**config.mk**
```make
export PLATFORM = ihp-sg13g2
export DESIGN_NAME = if_stage
export DESIGN_NICKNAME = d
export VERILOG_FILES = /design/src/rtl/mips_pkg.sv /design/src/rtl/if_hold_buf.sv /design/src/rtl/if_stage.sv
export SDC_FILE = /design/constraint.sdc
export NUM_CORES = 1
export LEC_CHECK = 0
export ABC_AREA = 0
export CORE_ASPECT_RATIO = 0.75
export CORE_MARGIN = 30
export CORE_UTILIZATION = 30
export DETAILED_ROUTE_END_ITERATION = 10
export DONT_BUFFER_PORTS = 1
export MAX_ROUTING_LAYER = Metal4
export SLEW_MARGIN = 20
export SYNTH_ARGS = -nofsm -noshare
export SYNTH_HDL_FRONTEND = slang
export SYNTH_SLANG_ARGS = --single-unit
```
**constraint.sdc**
```tcl
create_clock -name clk -period 3.45 [get_ports clk]
set_clock_uncertainty 0.2 [all_clocks]
set_input_delay 0.1725 -clock clk [delete_from_list [all_inputs] [get_ports clk]]
set_output_delay 0.1725 -clock clk [all_outputs]
set_load 0.01 [all_outputs]
```
**src/rtl/mips_pkg.sv**
```systemverilog
// Shared definitions for the 16-bit MIPS pipeline front end (fetch and decode).
package mips_pkg;

  localparam int INSTR_W = 16;
  localparam logic [INSTR_W-1:0] NOP_INSTR = 16'h0000;
  localparam int OPC_MSB = 15;
  localparam int OPC_LSB = 12;

  typedef logic [OPC_MSB-OPC_LSB:0] opcode_t;

  function automatic opcode_t opcode(input logic [INSTR_W-1:0] instr);
    return instr[OPC_MSB:OPC_LSB];
  endfunction

endpackage

```
**src/rtl/if_hold_buf.sv**
```systemverilog
// One-entry capture of a fetched word and its address while decode is stalled.
module if_hold_buf
  import mips_pkg::*;
#(
  parameter int ADDR_W = 16
) (
  input  logic               clk,
  input  logic               rst_n,
  input  logic               i_load,
  input  logic               i_clear,
  input  logic [INSTR_W-1:0] i_instr,
  input  logic [ADDR_W-1:0]  i_pc,
  output logic               o_valid,
  output logic [INSTR_W-1:0] o_instr,
  output logic [ADDR_W-1:0]  o_pc
);

  logic               r_valid;
  logic [INSTR_W-1:0] r_instr;
  logic [ADDR_W-1:0]  r_pc;

  // Clear wins; the stage never requests both in the same cycle.
  always_ff @(posedge clk or negedge rst_n) begin
    if (!rst_n) begin
      r_valid <= 1'b0;
      r_instr <= '0;
      r_pc    <= '0;
    end else if (i_clear) begin
      r_valid <= 1'b0;
    end else if (i_load) begin
      r_valid <= 1'b1;
      r_instr <= i_instr;
      r_pc    <= i_pc;
    end
  end

  assign o_valid = r_valid;
  assign o_instr = r_instr;
  assign o_pc    = r_pc;

endmodule

```
**src/rtl/if_stage.sv**
```systemverilog
// Instruction fetch: owns the PC, drives a 1-cycle-latency imem, and fills IF/ID
// with stall support and one-bubble redirect.
module if_stage
  import mips_pkg::*;
#(
  parameter int                 ADDR_W    = 16,
  parameter logic [ADDR_W-1:0]  RESET_PC  = '0,
  parameter logic [INSTR_W-1:0] NOP_INSTR = mips_pkg::NOP_INSTR
) (
  input  logic               clk,
  input  logic               rst_n,
  output logic               imem_en,
  output logic [ADDR_W-1:0]  imem_addr,
  input  logic [INSTR_W-1:0] imem_rdata,
  input  logic               stall,
  input  logic               redirect,
  input  logic [ADDR_W-1:0]  redirect_pc,
  output logic [INSTR_W-1:0] if_id_instr,
  output logic [ADDR_W-1:0]  if_id_pc1,
  output logic               if_id_valid
);

  logic [ADDR_W-1:0]  r_pc;
  logic               r_req_valid;
  logic [ADDR_W-1:0]  r_req_pc;
  logic               r_ifid_valid;
  logic [INSTR_W-1:0] r_ifid_instr;
  logic [ADDR_W-1:0]  r_ifid_pc1;

  logic               w_issue;
  logic [ADDR_W-1:0]  w_addr;
  logic               w_hold_valid;
  logic [INSTR_W-1:0] w_hold_instr;
  logic [ADDR_W-1:0]  w_hold_pc;

  assign w_issue   = redirect | ~stall;
  assign w_addr    = redirect ? redirect_pc : r_pc;
  assign imem_en   = w_issue;
  assign imem_addr = w_addr;

  always_ff @(posedge clk or negedge rst_n) begin
    if (!rst_n) begin
      r_pc        <= RESET_PC;
      r_req_valid <= 1'b0;
      r_req_pc    <= '0;
    end else if (w_issue) begin
      r_pc        <= w_addr + ADDR_W'(1);
      r_req_valid <= 1'b1;
      r_req_pc    <= w_addr;
    end else begin
      r_req_valid <= 1'b0;
    end
  end

  // The word returning during a stall is parked so it is not lost.
  if_hold_buf #(.ADDR_W(ADDR_W)) u_hold (
    .clk     (clk),
    .rst_n   (rst_n),
    .i_load  (~redirect & stall & r_req_valid),
    .i_clear (w_issue),
    .i_instr (imem_rdata),
    .i_pc    (r_req_pc),
    .o_valid (w_hold_valid),
    .o_instr (w_hold_instr),
    .o_pc    (w_hold_pc)
  );

  always_ff @(posedge clk or negedge rst_n) begin
    if (!rst_n) begin
      r_ifid_valid <= 1'b0;
      r_ifid_instr <= NOP_INSTR;
      r_ifid_pc1   <= '0;
    end else if (redirect) begin
      r_ifid_valid <= 1'b0;
      r_ifid_instr <= NOP_INSTR;
      r_ifid_pc1   <= '0;
    end else if (!stall) begin
      if (w_hold_valid) begin
        r_ifid_valid <= 1'b1;
        r_ifid_instr <= w_hold_instr;
        r_ifid_pc1   <= w_hold_pc + ADDR_W'(1);
      end else if (r_req_valid) begin
        r_ifid_valid <= 1'b1;
        r_ifid_instr <= imem_rdata;
        r_ifid_pc1   <= r_req_pc + ADDR_W'(1);
      end else begin
        r_ifid_valid <= 1'b0;
        r_ifid_instr <= NOP_INSTR;
        r_ifid_pc1   <= '0;
      end
    end
  end

  assign if_id_valid = r_ifid_valid;
  assign if_id_instr = r_ifid_instr;
  assign if_id_pc1   = r_ifid_pc1;

endmodule

```
==> summary.txt, run 1 <==
Setup path
  • Crit-path max FO: 8
  • Reg2reg start: r_req_pc[1]
  • Crit path top cell by count: buf_1
  • Worst endpoint required time: 3.43 ns
  • Critical path class: in -> reg
  • Crit start category: input port
  • R2r setup slk: 1.35 ns
  • CP max stage delay: ~0.4 ns
  • RR Endpoint: if_id_pc1[15]
  • CP max stage cell: dlygate4sd3_1
  • FF-to-FF path depth: 7
  • Crit path cell chain: dlygate4sd3_1 > buf_1 > buf_1 > nor2b_1 > nand2_1 > buf_1 > buf_1 > mux2_1
  • CP Capture Type: flop
  • WP data arrival: about 2.2 ns

Timing
  • Setup violators final: 0
  • Final-report max-slew violation count: 0
  • Rel. slew slack: a little over four fifths
  • Worst-margin pin slew: 0.3976 ns
  • Final hold violation count: 0
  • Final min period: 2.163 ns
  • Max-fanout violation count: 1
  • Highest clock rate: 0.4622 GHz
  • TNS Setup: 0 ns
  • RSZ-0062 raised after global routing: no
  • Final Cycle Share: a little over three fifths

Detailed routing
  • DRC: 0
  • Routed wire length: 21640 µm
  • Initial drt markers: ~280
  • Routed length on Metal2: ~12000 µm
  • Vias: 4028
  • DR WL/cell: roughly 38 µm
  • Metal3 wire length: between 9000 and 10000 µm
  • Metal4 WL: 305 µm
  • Detailed Routing Iterations Pass 1: 4
  • Drt via density: roughly 7.1
  • Post-route ant nets: 0

Clock network
  • Setup Fix Bufs, Post-CTS: 0
  • Total CTS buffers: 17
  • CTS H-Tree Depth: 4
  • Clk pin slew, worst setup/hold paths: 0.03 ns
  • Max Buffers Root-to-Sink: 2
  • Root buf cell: buf_8
  • Insertion delay to the later sink of the worst-skew pair: 0.30 ns
  • CTS Sinks: 99
  • TritonCTS clock tree: done
  • CTS resizes: 0
  • # hold bufs at CTS: 28

Floorplan
  • Core area: 30990 µm²
  • Chip height: between 200 and 250 µm
  • Top Ports: 86
  • Well Taps: 0
  • Row count: 40
  • Die X: between 200 and 300 µm
  • DIE AREA: 56870 µm²
  • Starting Density: 30.67%

Synth
  • Simple-Gate Fraction of Synth Area: 16.85%
  • Synth warnings: 1
  • Mux contribution to synthesized area: 9.945%
  • Largest family of logic cells by synthesized area: simple AND/OR/NAND/NOR gates
  • Compound-Gate Fraction of Synth Area: roughly 9.7%
  • Post-Syn Instances: 504
  • Mapped cell area: 9506 µm²
  • XOR/XNOR Fraction of Synth Area: 5.345%
  • Ys flop type: dfrbpq_1
  • Mapped Avg Cell Area: 18.86 µm²
  • Sequential fraction of the synthesis area: 51.02%
  • Distinct cells, synth: 33
  • #FFs+latches synth: a little under 100
  • Mapped Nets: 540

Power
  • Pleak: ~1300 nW
  • PwrDens: just over 300 nW/µm²
  • Max rail drop VDD: 0.003123 V

Finish
  • Fillers: 1968
  • Final instance area: around 11000 µm²
  • Fin nets: 593
  • # diodes: 0
  • Layout area overhead: 11.59%
  • Share of cells above drive strength 1: 3.873%

Placed design
  • PortBufs: 0
  • Dpl cell area: 9074 µm²
  • Final HPWL DP: 14600 µm
  • Placer Congestion: around 0.59

Run status
  • Outcome: finished with violations
  • Failing checks: max-fanout violations

Global routing
  • Initial antenna violation count: 0
  • Number of global-route vias before repair: 4044
  • Gr usage total: 6.568%
  • GRT Residual Overflow: 0
  • First-pass GRT wire length: 30360 µm
  • Largest net degree at the start of global routing: 100

Hold path
  • Worst Hold End: r_req_pc[12]
  • Min-delay worst type: in -> reg
  • Worst hold stages: 2
  • Hold path startpoint: redirect

Run
  • Max cap viols: 0
==> power by group <==
part | internal (W) | switching (W) | total (W)
logic | 0.000171 | 0.000180 | 0.000350
clock network | 0.000706 | 0.000362 | 0.00107
registers | 0.00175 | 0.000115 | 0.00187
==> critical path, delay by kind of cell <==
| family | cells | cell delay, ns |
|---|---|---|
| and+or+nand+nor | 2 | 0.46 |
| buffers and inverters | 5 | 1.33 |
| muxes | 1 | 0.18 |
==> routing by layer <==
layer / up-vias / track usage (%) / part of all wire [%]
Metal1: 1992 / - / -
Metal2: 1961 / 12.10 / 56
Metal3: 75 / 7.381 / 43
Metal4: 0 / 0 / 1.4
Metal5: - / - / 0
==> logic make-up after synthesis <==
kind of cell              Yosys count
muxes                              52
DFF                                99
and+or+nand+nor                   173
AOI/OAI and AO/OA                  79
buffers and inverters              66
xor gates and xnor gates           35
==> sequential cells by signal (all words and copies together), names as in the netlist <==
| register | flops |
|---|---|
| if_id_instr | 16 |
| r_pc | 16 |
| if_id_valid | 1 |
| u_hold.o_instr | 16 |
| if_id_pc1 | 16 |
| u_hold.o_pc | 16 |
| r_req_pc | 16 |
| r_req_valid | 1 |
| u_hold.o_valid | 1 |
==> layout by cell type (no fill, tap or decap), types with 5 or more instances in the layout <==
cell / Yosys / layout
dlygate4sd3_1: 0 / 29
xor2_1: 14 / 14
o21ai_1: 18 / 18
mux2_1: 51 / 51
xnor2_1: 21 / 21
and4_1: 5 / 5
inv_1: 16 / 29
a21o_1: 9 / 9
buf_16: 1 / 16
buf_1: 19 / 55
nand2_1: 30 / 30
a21oi_1: 19 / 19
a221oi_1: 30 / 30
dfrbpq_1: 99 / 99
and2_1: 5 / 5
nor3_1: 39 / 39
nor2_1: 16 / 16
nor2b_1: 35 / 35
nor4_1: 10 / 10
nand4_1: 10 / 10
nand3_1: 12 / 12
==> area by class of cell <==
type                       instances  area [µm²]  area share [%]
inverter                          16       87.09          0.8211
clock inverter                    13       70.76          0.6671
multi-input combinational        339        3977           37.50
timing repair buffer              84       872.7           8.228
sequential                        99        4850           45.72
clock buffer                      17       749.3           7.065
==> cells in the mapped netlist, types with 2 or more instances <==
cell	instances	area (µm²)
nor3_1	39	353.8
or4_1	2	29.03
and4_1	5	72.58
nor3_2	2	32.66
nor4_1	10	108.9
nand2_1	30	217.7
and3_1	3	38.10
o21ai_1	18	163.3
mux2_1	51	925.3
dfrbpq_1	99	4850
xnor2_1	21	304.8
and2_1	5	45.36
a21oi_1	19	172.4
nand3_1	12	108.9
buf_2	15	136.1
a21o_1	9	114.3
nor2b_1	35	317.5
buf_4	9	130.6
a22oi_1	2	21.70
nand4_1	10	108.9
xor2_1	14	203.2
nor2_1	16	116.1
a221oi_1	30	435.5
buf_8	6	141.5
buf_1	19	137.9
inv_1	16	87.09
==> how the worst max path moves through the flow <==
stage,start,to,cells after the start
after floorplan,redirect,r_pc[15],8
after global routing,stall,u_hold.o_instr[10],8
after detailed placement,r_req_pc[1],if_id_pc1[15],6
after CTS,rst_n,u_hold.o_instr[8],1
after global placement,r_req_pc[1],if_id_pc1[15],6
final,stall,u_hold.o_instr[10],8
==> through the flow <==
stage	util, %	hold WS (ns)	std cells	setup slack, ns	power, W
2_1_floorplan	-	0.06015	504	2.107	0.002115
3_3_place_gp	29.28	0.07202	476	1.804	0.002150
3_5_place_dp	29.28	0.07444	476	1.736	0.002167
4_1_cts	33.40	0.004692	534	0.4121	0.003302
5_1_grt	34.23	0.002229	568	1.178	0.003392
6_report	34.23	0.002319	568	1.287	0.003285
No activity file was read; power rests on OpenSTA's default activity.
==> run 2: changes to the inputs <==
clock period = 2.1 ns   (was 3.45 ns; I/O delays follow)
==> summary.txt, run 2 (synthesis gave the netlist of run 1 again) <==
Run status
  • Outcome: finished with violations
  • Failing checks: negative hold slack, max-fanout violations

Detailed routing
  • DRC: 0
  • Vias: 4171
  • Routed wire length: 22290 µm
  • Initial drt markers: 314
  • DR WL/cell: between 30 and 40 µm
  • Detailed Routing Iterations Pass 1: 4
  • Drt via density: 7.142
  • Post-route ant nets: 0

Power
  • Pleak: ~1300 nW
  • Max rail drop VDD: ~0.0025 V
  • PwrDens: roughly 490 nW/µm²

Global routing
  • GR Util Metal3: 7.762%
  • GRT Residual Overflow: 0
  • Gr usage total: 7.145%
  • Grt Metal4 use: 0.09959%
  • Initial antenna violation count: 0
  • Layer with the highest usage: Metal2
  • Number of global-route vias before repair: 4262
  • Metal2 Track Usage GR: 13.41%
  • Largest net degree at the start of global routing: 100
  • First-pass GRT wire length: 32890 µm

Hold path
  • Hold path startpoint: redirect
  • Worst hold stages: 3
  • Worst Hold End: r_req_pc[4]
  • Min-delay worst type: in -> reg

Finish
  • Most frequent cells in the layout: dfrbpq_1, dlygate4sd3_1, mux2_1
  • Multi-input gate area: 3977 µm²
  • # diodes: 0
  • Share of cells above drive strength 1: 4.452%
  • Commonest non-fill, non-tap cell in the layout: dfrbpq_1
  • Reg area: 4850 µm²
  • Fillers: 1944
  • Final instance area: 11050 µm²
  • Cell Count, Final, Fillers Out: 584
  • Fin nets: 609
  • Layout area overhead: 16.24%

Run
  • Max cap viols: 0

Floorplan
  • Core area: between 30000 and 40000 µm²
  • Die X: 265.5 µm
  • Chip height: 214.2 µm
  • Top Ports: 86
  • Well Taps: 0
  • DIE AREA: 56870 µm²
  • Row count: 40
  • Starting Density: 30.67%

Setup path
  • Crit-path max FO: 8
  • CP max stage cell: dlygate4sd3_1
  • Worst endpoint required time: approximately 2.1 ns
  • Crit start category: flop
  • WP data arrival: 1.93 ns
  • R2r setup slk: 0.15 ns
  • CP Capture Type: flop
  • Critical path class: reg -> reg
  • RR Endpoint: if_id_pc1[15]
  • Reg2reg start: r_req_pc[5]
  • FF-to-FF path depth: 6
  • Crit path cell chain: nand3_1 > nor4_2 > and4_1 > nor3_1 > a221oi_1 > dlygate4sd3_1
  • CP max stage delay: 0.40 ns

Clock network
  • Insertion delay to the later sink of the worst-skew pair: 0.30 ns
  • CTS Sinks: 99
  • Clk pin slew, worst setup/hold paths: 0.03 ns
  • TritonCTS clock tree: done
  • Max Buffers Root-to-Sink: 2
  • Root buf cell: buf_8
  • Total CTS buffers: 17
  • CTS H-Tree Depth: 4

Timing
  • Final Cycle Share: 93.00%
  • RSZ-0062 raised after global routing: no
  • Final-report max-slew violation count: 0
  • Rel. slew slack: 82.63%
  • Fin Hold WS: -0.02806 ns
  • TNS Setup: 0 ns
  • Highest clock rate: 0.5120 GHz
  • Max-fanout violation count: 2
  • Worst-margin pin slew: 0.4354 ns
  • Final hold violation count: 7
  • Setup violators final: 0
  • Final min period: 1.953 ns

Placed design
  • Dpl cell area: 9105 µm²
  • Placer Congestion: 0.5952
  • PortBufs: 0
  • Final HPWL DP: between 10000 and 15000 µm
  • Inst Count DP: 480
## run 2: stage by stage
step                      setup WS [ns]  util (%)  total power [W]
final                            0.1469     35.66         0.005431
after global routing            0.05922     35.66         0.005623
after CTS                      0.002946     35.08         0.005419
after detailed placement         0.4239     29.38         0.003561
after global placement           0.5421     29.38         0.003535
after floorplan                  0.7803         -         0.003475
## run 2: how the worst max path moves through the flow
stage	startpoint	endpoint	slack (ns)
floorplan	r_req_pc[2]	if_id_pc1[15]	0.78
CTS	redirect	r_pc[12]	0.003
global route	redirect	r_pc[12]	0.06
global placement	u_hold.o_pc[0]	if_id_pc1[9]	0.54
detailed placement	u_hold.o_pc[0]	if_id_pc1[14]	0.42
finish	r_req_pc[5]	if_id_pc1[15]	0.15
## run 2: final cells by class
type | instances | area share [%]
inverter | 16 | 0.7882
sequential | 99 | 43.89
clock buffer | 17 | 6.782
multi-input combinational | 339 | 35.99
timing repair buffer | 100 | 11.90
clock inverter | 13 | 0.6404
## run 2: worst max-delay path: cells and delay by family, from the launching register on
family          cells  cell delay (ns)
simple gates        4             0.86
compound gates      1             0.13
flops               1             0.24
buf+inv             1             0.40
## run 2: timing repair
action / in CTS / in global routing
setup endpoints to repair: 0 / 3
setup buffers: 0 / 4
resized for setup: 0 / 0
hold buffers: 58 / 2
hold endpoints to repair: 175 / 99
## run 2: routing by layer
metal   up-vias  wire, µm
Metal1     2021         -
Metal2     2022     12480
Metal3      128      9133
Metal4        0       671
Metal5        -         0
## run 2: power breakdown
| part | internal [W] | switching, W |
|---|---|---|
| clock | 0.00116 | 0.000590 |
| sequential | 0.00288 | 0.000187 |
| combinational | 0.000331 | 0.000288 |
==> run 3: changes to the inputs <==
CORE_ASPECT_RATIO = default   (was 0.75)
CORE_UTILIZATION = 55   (was 30)
CTS_CLUSTER_SIZE = 6   (was default)
PLACE_DENSITY = 0.73   (was default)
==> summary.txt, run 3 (synthesis gave the netlist of run 1 again) <==
Placed design
  • Final HPWL DP: roughly 12000 µm
  • Placer Congestion: 0.6635
  • Worst slack at placement: 0.4411 ns
  • PortBufs: 0

Finish
  • Commonest non-fill, non-tap cell in the layout: dfrbpq_1
  • Layout area overhead: 17.22%
  • Share of cells above drive strength 1: 4.448%
  • Fillers: ~720
  • # diodes: 0
  • Layout Utilization: 66.16%
  • Fin nets: 632
  • Most frequent cells in the layout: dfrbpq_1, dlygate4sd3_1, mux2_1

Global routing
  • Number of global-route vias before repair: 4282
  • Initial antenna violation count: 0
  • First-pass GRT wire length: 29320 µm
  • Largest net degree at the start of global routing: 100
  • Gr usage total: slightly below 10%
  • GRT Residual Overflow: 0

Timing
  • Final min period: between 2 and 2.5 ns
  • Rel. slew slack: 82.73%
  • RSZ-0062 raised after global routing: no
  • Max-fanout violation count: 2
  • Final-report max-slew violation count: 0
  • Final hold violation count: 0
  • TNS Setup: 0 ns
  • Highest clock rate: 0.4973 GHz
  • Setup WS post-layout: between 0.08 and 0.09 ns
  • Final Cycle Share: between 90% and 100%
  • Worst-margin pin slew: 0.4329 ns
  • Setup violators final: 0

Detailed routing
  • Vias: 4156
  • Routed length on Metal2: about 9500 µm
  • DRC: 0
  • Initial drt markers: 224
  • Post-route ant nets: 0
  • Metal4 WL: 398 µm
  • Drt via density: 6.847
  • Detailed Routing Iterations Pass 1: 4
  • DR WL/cell: 31.32 µm
  • Routed wire length: roughly 19000 µm
  • Metal3 wire length: 9162 µm

Setup path
  • R2r setup slk: 0.09 ns
  • RR Endpoint: if_id_pc1[15]
  • Reg2reg start: u_hold.o_pc[0]
  • Crit-path max FO: 7
  • WP data arrival: between 2 and 2.5 ns
  • Crit start category: flop
  • CP Capture Type: flop
  • Critical path class: reg -> reg
  • FF-to-FF path depth: 6
  • Worst endpoint required time: 2.12 ns

Clock network
  • Insertion delay to the later sink of the worst-skew pair: 0.33 ns
  • Root buf cell: buf_4
  • Total CTS buffers: 17
  • TritonCTS clock tree: done
  • Max Buffers Root-to-Sink: 2
  • Clk pin slew, worst setup/hold paths: around 0.040 ns
  • CTS H-Tree Depth: 4
  • CTS Sinks: a little under 100

Floorplan
  • Chip height: between 150 and 200 µm
  • Well Taps: 0
  • Starting Density: 56.44%
  • Top Ports: 86
  • DIE AREA: 36660 µm²
  • Die X: 191.5 µm
  • Core area: 16840 µm²
  • Row count: 34

Run status
  • Outcome: finished with violations
  • Failing checks: max-fanout violations

Power
  • Pleak: about 450 nW
  • Max rail drop VDD: around 0.0035 V
  • PwrDens: 429.0 nW/µm²
  • Total power draw: ~0.0048 W

Hold path
  • Worst Hold End: if_id_pc1[15]
  • Hold path startpoint: redirect
  • Worst hold stages: 2
  • Min-delay worst type: in -> reg

Run
  • Max cap viols: 0
## run 3: report_power, final
part | switching (W) | internal [W]
sequential | 0.000181 | 0.00287
combinational | 0.000273 | 0.000380
clock | 0.000480 | 0.000593
total | 0.000935 | 0.00384
## run 3: worst max path at each step
stage	startpoint	to	cells past startpoint
after detailed placement	r_req_pc[1]	if_id_pc1[8]	6
after global placement	r_req_pc[1]	if_id_pc1[8]	6
after CTS	redirect	r_pc[12]	7
after floorplan	r_req_pc[2]	if_id_pc1[15]	7
final	u_hold.o_pc[0]	if_id_pc1[15]	6
after global routing	u_hold.o_pc[0]	if_id_pc1[15]	6
## run 3: what timing repair did
item,4_1_cts,5_1_grt
setup endpoints to repair,0,8
setup buffers,0,4
hold buffers,89,2
hold endpoints to repair,180,99
resized for setup,0,2
## run 3: metal layers
layer / track usage (%) / share of wire [%] / up-vias
Metal5: - / 0 / -
Metal2: 16.33 / 50 / 1991
Metal1: - / - / 2060
Metal4: 0.03640 / 2.1 / 0
Metal3: 11.83 / 48 / 105
## run 3: worst max-delay path: stages, from the launching register on
cell and delay (ns):
dfrbpq_1 0.25, nand4_1 0.35, buf_1 0.21, nor4_1 0.24, a21oi_1 0.12, a221oi_1 0.13, dlygate4sd3_1 0.39
## run 3: layout make-up
| class | instances | area, µm² | area share [%] |
|---|---|---|---|
| multi-input combinational | 339 | 3979 | 35.71 |
| clock buffer | 17 | 391.9 | 3.517 |
| sequential | 99 | 4850 | 43.53 |
| inverter | 16 | 87.09 | 0.7816 |
| timing repair buffer | 123 | 1764 | 15.83 |
| clock inverter | 13 | 70.76 | 0.6351 |
## run 3: per-stage QoR
step                hold WS (ns)  area, µm²  std cells
global placement         0.01031       9110        481
global route             0.01735      11140        607
detailed placement       0.03442       9110        481
floorplan               0.002008       9506        504
finish                   0.01214      11140        607
CTS                      -0.2828      11030        600
